==> src/rtl/redirect_arbiter.sv <==
// Front-end redirect controller: fixed-priority arbitration of PC redirects, flush/refill
// sequencing with epoch tagging, and re-issue of a redirect whose target never shows up.
module redirect_arbiter #(
  parameter int unsigned NUM_SRC        = 3,
  parameter int unsigned FLUSH_CYCLES   = 1,
  parameter int unsigned REFILL_TIMEOUT = 16,
  parameter int unsigned EPOCH_W        = 2,
  parameter logic [31:0] PC_RESET       = 32'h0000_0000
) (
  input  logic                  clk,
  input  logic                  rst_n,
  input  logic [NUM_SRC-1:0]    req_valid_i,
  input  logic [NUM_SRC*32-1:0] req_target_i,
  output logic [NUM_SRC-1:0]    req_ack_o,
  output logic                  redir_valid_o,
  output logic [31:0]           redir_target_o,
  output logic                  flush_o,
  output logic [EPOCH_W-1:0]    epoch_o,
  input  logic                  if_valid_i,
  input  logic [31:0]           if_pc_i,
  output logic                  busy_o,
  output logic                  retry_o
);

  localparam int unsigned SRC_W = (NUM_SRC > 1) ? $clog2(NUM_SRC) : 1;
  localparam int unsigned FC_W  = (FLUSH_CYCLES > 1) ? $clog2(FLUSH_CYCLES) : 1;
  localparam int unsigned TO_W  = $clog2(REFILL_TIMEOUT);
  localparam logic [FC_W-1:0] FLUSH_LAST = FC_W'(FLUSH_CYCLES - 1);
  localparam logic [TO_W-1:0] TO_LAST    = TO_W'(REFILL_TIMEOUT - 1);

  typedef enum logic [1:0] {
    S_IDLE,
    S_FLUSH,
    S_REFILL
  } state_e;

  state_e             state_q, state_d;
  logic [FC_W-1:0]    fcnt_q, fcnt_d;
  logic [TO_W-1:0]    rcnt_q, rcnt_d;
  logic [31:0]        tgt_q, tgt_d;
  logic [EPOCH_W-1:0] epoch_q, epoch_d;
  logic               redir_q, redir_d;
  logic               retry_q, retry_d;
  logic               busy_q, busy_d;
  logic               en_q;

  logic [SRC_W-1:0]   win_idx;
  logic [31:0]        win_tgt;
  logic               accept;
  logic               match;

  // Ascending scan so the highest-index requester overwrites lower ones.
  always_comb begin
    win_idx = '0;
    for (int i = 0; i < NUM_SRC; i++) begin
      if (req_valid_i[i]) win_idx = SRC_W'(i);
    end
    win_tgt = req_target_i[32*win_idx +: 32];
  end

  // en_q keeps acks off during reset and for the first cycle after release.
  assign accept = en_q && (|req_valid_i) && (state_q == S_IDLE || state_q == S_REFILL);
  assign match  = (state_q == S_REFILL) && if_valid_i && (if_pc_i == tgt_q);

  always_comb begin
    state_d   = state_q;
    fcnt_d    = fcnt_q;
    rcnt_d    = rcnt_q;
    tgt_d     = tgt_q;
    epoch_d   = epoch_q;
    redir_d   = 1'b0;
    retry_d   = 1'b0;
    req_ack_o = '0;

    if (accept) begin
      // A fresh request wins over completion or timeout in the same cycle.
      req_ack_o[win_idx] = 1'b1;
      tgt_d   = {win_tgt[31:1], 1'b0};
      redir_d = 1'b1;
      epoch_d = epoch_q + EPOCH_W'(1);
      fcnt_d  = '0;
      state_d = S_FLUSH;
    end else begin
      unique case (state_q)
        S_FLUSH: begin
          if (fcnt_q == FLUSH_LAST) begin
            rcnt_d  = '0;
            state_d = S_REFILL;
          end else begin
            fcnt_d = fcnt_q + FC_W'(1);
          end
        end
        S_REFILL: begin
          if (match) begin
            state_d = S_IDLE;
          end else if (rcnt_q == TO_LAST) begin
            redir_d = 1'b1;
            retry_d = 1'b1;
            epoch_d = epoch_q + EPOCH_W'(1);
            fcnt_d  = '0;
            state_d = S_FLUSH;
          end else begin
            rcnt_d = rcnt_q + TO_W'(1);
          end
        end
        default: ;
      endcase
    end

    busy_d = (state_d != S_IDLE);
  end

  always_ff @(posedge clk or negedge rst_n) begin
    if (!rst_n) begin
      state_q <= S_IDLE;
      fcnt_q  <= '0;
      rcnt_q  <= '0;
      tgt_q   <= PC_RESET;
      epoch_q <= '0;
      redir_q <= 1'b0;
      retry_q <= 1'b0;
      busy_q  <= 1'b0;
      en_q    <= 1'b0;
    end else begin
      state_q <= state_d;
      fcnt_q  <= fcnt_d;
      rcnt_q  <= rcnt_d;
      tgt_q   <= tgt_d;
      epoch_q <= epoch_d;
      redir_q <= redir_d;
      retry_q <= retry_d;
      busy_q  <= busy_d;
      en_q    <= 1'b1;
    end
  end

  assign redir_valid_o  = redir_q;
  assign redir_target_o = tgt_q;
  assign flush_o        = (state_q == S_FLUSH);
  assign epoch_o        = epoch_q;
  assign busy_o         = busy_q;
  assign retry_o        = retry_q;

endmodule

==> config.mk <==
export PLATFORM = ihp-sg13g2
export DESIGN_NAME = redirect_arbiter
export DESIGN_NICKNAME = d
export VERILOG_FILES = /design/src/rtl/redirect_arbiter.sv
export SDC_FILE = /design/constraint.sdc
export NUM_CORES = 1
export LEC_CHECK = 0
export BUFFER_PORTS_ARGS = -buffer_cell sg13g2_buf_2
export CAP_MARGIN = 20
export CORE_ASPECT_RATIO = 1.2
export CORE_UTILIZATION = 46
export DETAILED_ROUTE_END_ITERATION = 7
export GPL_TIMING_DRIVEN = 0
export PLACE_DENSITY = 0.82
export SLEW_MARGIN = 20
export SYNTH_ARGS = -nofsm -noshare
export SYNTH_HDL_FRONTEND = slang
export SYNTH_SLANG_ARGS = --single-unit
export TNS_END_PERCENT = 1
==> constraint.sdc <==
create_clock -name clk -period 1.4 [get_ports clk]
set_input_delay 0 -clock clk [delete_from_list [all_inputs] [get_ports clk]]
set_output_delay 0 -clock clk [all_outputs]
set_load 0.02 [all_outputs]
==> results.tsv, run 1 <==
metric	value	unit
fin_util	71.1	%
cp-start-kind	flop	
syn-instance-count	341	
holdPathEnd	redir_target_o[19]	
skew	0.00636	ns
r2r_cells	9	
outcome	finished with violations	
floorplan.initialDensity	47.3	%
clk_latency	0.23	ns
worst_pin_slew	0.250	ns
timing.final.crit_share	104	%
grt_max_degree	9	
dieHeight	147	um
power.density	728	nW/um2
final_common_cell	buf_2	
r2r-end	rcnt_q[1]	
wl_metal3	6370	um
place_ws	-0.191	ns
yosysWarningCount	1	
drc	0	
max_freq	685	MHz
grt_pass1_vias	3148	
worstHoldStart	req_target_i[83]	
drv_fanout	0	
dieArea	18900	um2
cts_tree	built	
drt_pre_antenna_iters	4	
cts_max_path_buffers	2	
placementRows	29	
grt_pass1_wl	22500	um
slew_violations	0	
cap_violations	0	
hold_viol	0	
n_antenna_cell	0	
crit_path_end_kind	flop	
reg2reg_slack	-0.06	ns
ir_worst_vdd	17500	uV
setup_viol	5	
grt_overflow	0	
totalWireLength	15700	um
p_leak	235	nW
nets	715	
final_cell_mix	buf_2, nand2_1, a21oi_1, buf_1	
hold_depth	3	
setup_ws	-0.0598	ns
clockRootBuffer	buf_4	
ys_types	27	
core_area	10200	um2
place_hpwl	12800	um
io_pins	175	
die_w	128	um
placement.io_buffers	169	
htree_levels	3	
syn_to_final_growth	50.5	%
drive_above_1_share	33.2	%
r2r_start	redir_target_o[12]	
path_class	flop to flop	
top_layer_used	Metal5	
yosysSeqAreaShare	43.7	%
n_tap_cell	0	
first_iter_violations	145	
finalCriticalPeriod	1.46	ns
ys_ff_latch	43	
violations	negative setup slack	
total_power	0.00528	W
crit_fanout	8	
routedWlPerCell	27.0	um
gp_congestion	0.601	
num_vias	3290	
grtUsageTotal	11.1	%
syn_nets	475	
metal4_length	771	um
rsz0062_at_grt	yes	
syn_area	4820	um2
cts_inserted_buffers	9	
wl_metal2	8580	um
vias_per_cell	5.63	
fill_cells	518	
hold_class	input pin to flop	
clock_sinks	43	
arrival	1.56	ns
antenna_found_initial	0	
path_clk_slew	0.05	ns
syn-mean-instance-area	14.1	um2
cp_data_required_time	1.50	ns
slew_headroom	90.0	%
detail-route-antenna-nets	0	
[through the flow]
step / instances / hold slack [ns] / TNS, ns / area, um2
floorplan: 341 / 0.0970 / 0 / 4820
global placement: 510 / 0.216 / -0.936 / 6360
detailed placement: 537 / 0.219 / -1.15 / 6550
CTS: 581 / 0.00118 / -0.0703 / 7220
global route: 584 / 0.00448 / -0.511 / 7260
finish: 584 / 0.0104 / -0.115 / 7260
[layout make-up]
| type | instances | area, um2 | area share, % |
|---|---|---|---|
| Multi-Input combinational cell | 270 | 2530 | 34.8 |
| Timing Repair Buffer | 229 | 2240 | 30.9 |
| Sequential cell | 43 | 2120 | 29.2 |
| Buffer | 23 | 183 | 2.52 |
| Clock buffer | 9 | 131 | 1.80 |
| Clock inverter | 5 | 27.2 | 0.375 |
| Inverter | 3 | 16.3 | 0.225 |
| Tie cell | 2 | 14.5 | 0.200 |
[worst max-delay path: stages (launching register included)]
cell and delay [ns]:
dfrbpq_2 0.19, xnor2_1 0.17, nand4_1 0.20, nor4_2 0.19
nand4_1 0.12, buf_2 0.12, nand3_1 0.06, buf_8 0.09
mux2_1 0.16, o21ai_1 0.04
[kinds of logic (layout without fill, tap and decap cells)]
family	Yosys count	count (layout)	synth area share (%)
DFF	43	43	43.7
muxes	1	1	0.376
AOI/OAI and AO/OA	100	100	19.0
xor gates and xnor gates	33	33	9.93
and+or+nand+nor	136	136	22.6
buffers and inverters	26	269	4.14
other	2	2	0.301
[sequential cells by signal (all words and copies together) (netlist names)]
name	flops
epoch_o	2
redir_target_o	31
state_q	2
en_q	1
busy_o	1
redir_valid_o	1
retry_o	1
rcnt_q	4
[layer usage]
metal | global-route usage (%) | vias up
Metal4 | 0.170 | 2
Metal1 | - | 1664
Metal2 | 29.9 | 1485
Metal3 | 15.7 | 139
Metal5 | 0 | -
[report_power, final]
| part | internal [W] | total (W) | switching, W |
|---|---|---|---|
| Clock | 0.000247 | 0.000530 | 0.000283 |
| Combinational | 0.000898 | 0.00197 | 0.00107 |
| Sequential | 0.00246 | 0.00279 | 0.000325 |
| Total | 0.00361 | 0.00528 | 0.00167 |
[worst max path at each step]
stage | depth (start not counted) | startpoint | end | slack, ns
after floorplan | 8 | redir_target_o[31] | rcnt_q[1] | 0.11
after global placement | 8 | redir_target_o[12] | rcnt_q[1] | -0.17
after detailed placement | 8 | redir_target_o[12] | rcnt_q[1] | -0.19
after CTS | 9 | redir_target_o[5] | rcnt_q[1] | -0.04
after global routing | 9 | state_q[1] | rcnt_q[1] | -0.11
final | 9 | redir_target_o[12] | rcnt_q[1] | -0.06
[what timing repair did]
| item | CTS | global route |
|---|---|---|
| setup buffers | 1 | 3 |
| hold buffers | 29 | 0 |
| endpoints found under the setup margin | 11 | 29 |
| pin swaps | 6 | 6 |
| hold endpoints to repair | 29 | 0 |
| gates resized for setup | 7 | 5 |
[cells in the mapped netlist]
master	number	area (um2)
tiehi	1	7.26
inv_1	3	16.3
nand3b_1	1	12.7
and2_1	3	27.2
xnor2_1	22	319
xor2_1	11	160
nand3_1	4	36.3
or2_1	2	18.1
nand2b_2	1	14.5
buf_8	1	23.6
o21ai_1	36	327
a21oi_1	62	562
a21o_1	2	25.4
buf_1	22	160
nand2_1	96	697
nor3_1	1	9.07
nand4_1	7	76.2
nor2_1	5	36.3
tielo	1	7.26
dfrbpq_1	43	2110
or3_2	1	14.5
and3_1	1	12.7
nor4_1	4	43.5
nand2b_1	4	36.3
nor2b_2	1	12.7
nor2b_1	5	45.4
mux2_1	1	18.1
Power figures use the tool's default switching activity.
==> run 2: changes to the inputs <==
--- a/config.mk
+++ b/config.mk
@@ -5,13 +5,15 @@
 export SDC_FILE = /design/constraint.sdc
 export NUM_CORES = 1
 export LEC_CHECK = 0
+export ABC_AREA = 1
 export BUFFER_PORTS_ARGS = -buffer_cell sg13g2_buf_2
 export CAP_MARGIN = 20
 export CORE_ASPECT_RATIO = 1.2
 export CORE_UTILIZATION = 46
 export DETAILED_ROUTE_END_ITERATION = 7
 export GPL_TIMING_DRIVEN = 0
-export PLACE_DENSITY = 0.82
+export PLACE_DENSITY = 0.83
+export SETUP_SLACK_MARGIN = 0.2
 export SLEW_MARGIN = 20
 export SYNTH_ARGS = -nofsm -noshare
 export SYNTH_HDL_FRONTEND = slang
==> results.tsv, run 2 <==
metric	value	unit
yosysSeqAreaShare	45.3	%
hold_depth	3	
synth_most_common_cell	nand2_1	
dieArea	18400	um2
power.density	536	nW/um2
pwr-share-comb	26.0	%
final_cell_mix	buf_2, nand2_1, dfrbpq_1, nor2_1, buf_1	
p_switching	0.000907	W
totalWireLength	14800	um
synthTopCellsByArea	dfrbpq_1, a221oi_1, xnor2_1	
cp-start-kind	flop	
netSwitchingFraction	25.2	%
path_depth	8	
clockRootBuffer	buf_4	
grtUsageTotal	10.9	%
synthTopCellsByCount	nand2_1, dfrbpq_1, nor2_1, nor2b_1	
drive_above_1_share	38.8	%
rsz0062_at_grt	yes	
vias_per_cell	5.67	
die_w	127	um
ys_ff_latch	43	
skew	0.00717	ns
path_buf_inv	5	
syn_to_final_growth	44.6	%
power_frac_clock	14.6	%
slew_headroom	90.1	%
dieHeight	145	um
setup_viol	0	
yosysTopAreaCell	dfrbpq_1	
drt_pre_antenna_iters	4	
placementRows	28	
io_pins	175	
hold_viol	0	
syn_area	4650	um2
slowest_delay	0.18	ns
seqPwrFrac	59.4	%
crit_path_end_kind	primary output	
cp_data_required_time	1.40	ns
drc	0	
grt_max_degree	9	
clock_sinks	43	
crit_fanout	8	
slew_violations	0	
intPower	0.00270	W
hold_class	input pin to flop	
total_power	0.00361	W
path_cells	inv_1 -> nor2_1 -> o21ai_1 -> buf_1 -> buf_1 -> buf_2 -> nor2_1 -> buf_2	
largest_register_ffs	31	
syn-instance-count	311	
n_antenna_cell	0	
grt_pass1_vias	3017	
syn_nets	445	
max_freq	885	MHz
path_clk_slew	0.04	ns
r2r_cells	11	
outcome	finished clean	
critPathTopFamily	buffers and inverters	
cts_max_path_buffers	2	
ys.flop_type	dfrbpq_1	
clk_latency	0.23	ns
detail-route-antenna-nets	0	
cp_slowest_cell	dfrbpq_1	
syn-mean-instance-area	15.0	um2
cts_inserted_buffers	9	
placement.io_buffers	169	
gp_congestion	0.624	
finalCriticalPeriod	1.13	ns
synth_top_area_share	45.3	%
yosysWarningCount	1	
first_iter_violations	198	
antenna_found_initial	0	
n_tap_cell	0	
ir_worst_vdd	6260	uV
grt_pass1_wl	21900	um
drv_fanout	0	
num_vias	2994	
cts_tree	built	
routedWlPerCell	28.0	um
whs	0.0104	ns
worst_pin_slew	0.247	ns
floorplan.initialDensity	48.2	%
timing.final.crit_share	80.7	%
core_area	9650	um2
cap_violations	0	
place_hpwl	12600	um
p_leak	225	nW
path_class	flop to primary output	
ys_types	21	
arrival	1.13	ns
nets	659	
final_common_cell	buf_2	
grt_overflow	0	
htree_levels	3	
[run 2: metal layers]
metal | routed length (um) | part of all wire (%) | up-vias | track usage (%)
Metal3 | 5820 | 39 | 129 | 15.2
Metal4 | 699 | 4.7 | 0 | 0.150
Metal1 | - | - | 1521 | -
Metal5 | 0 | 0 | - | 0
Metal2 | 8270 | 56 | 1344 | 29.9
[run 2: final timing paths]
kind	from	end	slack, ns
worst max-delay path	en_q	req_ack_o[0]	0.27
worst max register to register	state_q[0]	busy_o	0.28
max in group asynchronous	rst_n	redir_target_o[2]	0.93
min in group asynchronous	rst_n	redir_target_o[5]	0.12
worst min-delay path	req_target_i[5]	redir_target_o[5]	0.01
worst min register to register	redir_target_o[24]	redir_target_o[24]	0.31
[run 2: per-stage QoR]
| step | worst slack [ns] | area, um2 | std cells | util (%) | TNS [ns] |
|---|---|---|---|---|---|
| after floorplan | 0.335 | 4650 | 311 | - | 0 |
| after global placement | 0.0806 | 6190 | 480 | 64.1 | 0 |
| after detailed placement | -0.0163 | 6350 | 503 | 65.8 | -0.0457 |
| after CTS | 0.189 | 6630 | 523 | 68.6 | 0 |
| after global routing | 0.181 | 6730 | 528 | 69.7 | 0 |
| final | 0.270 | 6730 | 528 | 69.7 | 0 |
[run 2: cells by family (layout without fill, tap and decap cells)]
family	count (synthesis)	count (layout)	share of synthesized area, %
other	2	2	0.312
and+or+nand+nor	136	136	23.1
DFF	43	43	45.3
buffers and inverters	30	247	4.41
AOI/OAI and AO/OA	68	68	17.0
xor gates and xnor gates	32	32	9.98
[run 2: worst min-delay path, stage by stage]
cell and delay, ns:
buf_2 0.05, a221oi_1 0.07, a21oi_1 0.06
[run 2: power by group through the flow]
stage          Sequential [W]  Clock (W)  Combinational (W)
2_1_floorplan         0.00227          0           0.000344
5_1_grt               0.00216   0.000589            0.00102
6_report              0.00214   0.000525           0.000938
3_5_place_dp          0.00216          0           0.000913
4_1_cts               0.00214   0.000535           0.000930
3_3_place_gp          0.00215          0           0.000879
[run 2: final cells by class]
type | instances | area (um2)
fillers | 496 | 2920
inverters | 12 | 68.9
flip-flops and latches | 43 | 2110
repair buffers | 203 | 1870
multi-input cells | 236 | 2370
tie cells | 2 | 14.5
clock buffers | 9 | 131
clock inverters | 5 | 27.2
plain buffers | 18 | 138
[run 2: timing repair]
item / in CTS / in global routing
gates resized for setup: 8 / 15
endpoints found under the hold margin: 4 / 2
endpoints found under the setup margin: 24 / 27
setup buffers: 1 / 3
pin swaps: 0 / 1
hold buffers: 5 / 2
==> run 3: changes to the inputs <==
--- a/config.mk
+++ b/config.mk
@@ -9,10 +9,10 @@
 export BUFFER_PORTS_ARGS = -buffer_cell sg13g2_buf_2
 export CAP_MARGIN = 20
 export CORE_ASPECT_RATIO = 1.2
-export CORE_UTILIZATION = 46
+export CORE_UTILIZATION = 41
 export DETAILED_ROUTE_END_ITERATION = 7
 export GPL_TIMING_DRIVEN = 0
-export PLACE_DENSITY = 0.83
+export PLACE_DENSITY = 0.78
 export SETUP_SLACK_MARGIN = 0.2
 export SLEW_MARGIN = 20
 export SYNTH_ARGS = -nofsm -noshare
==> constraint.sdc (replaced) <==
create_clock -name clk -period 0.9 [get_ports clk]
set_input_delay 0 -clock clk [delete_from_list [all_inputs] [get_ports clk]]
set_output_delay 0 -clock clk [all_outputs]
set_load 0.02 [all_outputs]
==> results.tsv, run 3 (synthesized netlist as in run 2, its figures left out) <==
metric	value	unit
drv_fanout	0	
cts_tree	built	
slew_headroom	90.4	%
dieHeight	152	um
crit_fanout	5	
cpMostUsedCell	nand2_2	
place_hpwl	12500	um
grt_overflow	0	
totalWireLength	14800	um
path_buf_inv	0	
outcome	finished with violations	
cap_violations	0	
busiest_layer	Metal2	
rsz0062_at_grt	yes	
stdcell_area	6940	um2
setup_viol	31	
core_area	11000	um2
ir_worst_vdd	6900	uV
clockRootBuffer	buf_4	
reg2reg_slack	-0.18	ns
arrival	1.19	ns
gp_congestion	0.616	
clock_sinks	43	
dieArea	20100	um2
n_tap_cell	0	
antenna_found_initial	0	
nets	661	
n_antenna_cell	0	
drc	0	
hold_viol	0	
skew	0.00788	ns
placement.io_buffers	169	
cts_max_path_buffers	2	
cp-start-kind	flop	
vias_per_cell	5.54	
setup_ws	-0.182	ns
path_cells	xnor2_1 -> nand2_1 -> nor2_1 -> nand2_2 -> nor2_2 -> nand2_2 -> nand2_2 -> nand2_2 -> nand2_1 -> nand2_1	
power.density	826	nW/um2
fin_tns_setup	-3.44	ns
routedWlPerCell	27.8	um
final_common_cell	buf_2	
metal4_usage	0	%
worst_pin_slew	0.240	ns
max_freq	924	MHz
path_class	flop to flop	
grt_max_degree	9	
io_pins	175	
final_cell_mix	buf_2, buf_1, nor2_1, nand2_1, nor2b_1	
finalCriticalPeriod	1.08	ns
slew_violations	0	
clk_latency	0.23	ns
grt.metal2_usage	27.3	%
whs	0.0103	ns
detail-route-antenna-nets	0	
drive_above_1_share	47.6	%
total_power	0.00573	W
first_iter_violations	187	
cts_inserted_buffers	9	
grt_pass1_vias	3005	
violations	negative setup slack	
htree_levels	3	
timing.final.crit_share	120	%
slowest_delay	0.21	ns
place_area	6440	um2
num_vias	2948	
cp_data_required_time	1.01	ns
cp_slowest_cell	dfrbpq_2	
floorplan.initialDensity	42.3	%
die_w	132	um
grtUsageTotal	9.94	%
drt_pre_antenna_iters	5	
critPathTopFamily	simple AND/OR/NAND/NOR gates	
p_leak	296	nW
largest_register_ffs	31	
path_clk_slew	0.04	ns
use_metal3	14.0	%
hold_class	input pin to flop	
placementRows	30	
grt_pass1_wl	21800	um
syn_to_final_growth	49.2	%
crit_path_end_kind	flop	
run 3: worst paths after layout:
check,from,end,cells past startpoint
setup / recovery,redir_target_o[23],rcnt_q[3],10
hold / removal,req_target_i[6],redir_target_o[6],3
setup reg to reg,redir_target_o[23],rcnt_q[3],10
hold reg to reg,redir_target_o[26],redir_target_o[26],2
max in group asynchronous,rst_n,state_q[1],3
min in group asynchronous,rst_n,redir_target_o[6],2
run 3: per-layer routing:
layer   routed length (um)  vias to the layer above
Metal1                   -                     1526
Metal2                8320                     1322
Metal3                5780                       98
Metal4                 664                        2
Metal5                  27                        -
run 3: final cells by class:
class,instances,area (um2)
inverter,12,72.6
clock inverter,5,27.2
sequential,43,2160
multi-input combinational,236,2430
fill,601,4050
tie,2,14.5
clock buffer,11,145
buffer,18,163
timing repair buffer,205,1930
run 3: worst reg2reg max path, delay by kind of cell (launching register included):
family | cells | stage delay [ns]
and+or+nand+nor | 9 | 0.65
DFF | 1 | 0.21
xor gates and xnor gates | 1 | 0.12
run 3: repair_timing:
| action | CTS | global route |
|---|---|---|
| pin swaps | 4 | 12 |
| hold buffers | 4 | 1 |
| endpoints found under the hold margin | 3 | 1 |
| setup buffers | 4 | 4 |
| endpoints found under the setup margin | 46 | 46 |
| gates resized for setup | 28 | 15 |
run 3: metrics by stage:
| step | worst slack [ns] | cells | utilization (%) |
|---|---|---|---|
| 4_1_cts | -0.175 | 527 | 62.1 |
| 3_5_place_dp | -0.525 | 503 | 58.5 |
| 5_1_grt | -0.249 | 532 | 63.2 |
| 2_1_floorplan | -0.0475 | 311 | - |
| 6_report | -0.182 | 532 | 63.2 |
| 3_3_place_gp | -0.266 | 480 | 57.0 |
run 3: power breakdown:
part / internal (W) / switching, W
combinational: 0.000696 / 0.000791
sequential: 0.00317 / 0.000210
clock: 0.000410 / 0.000454
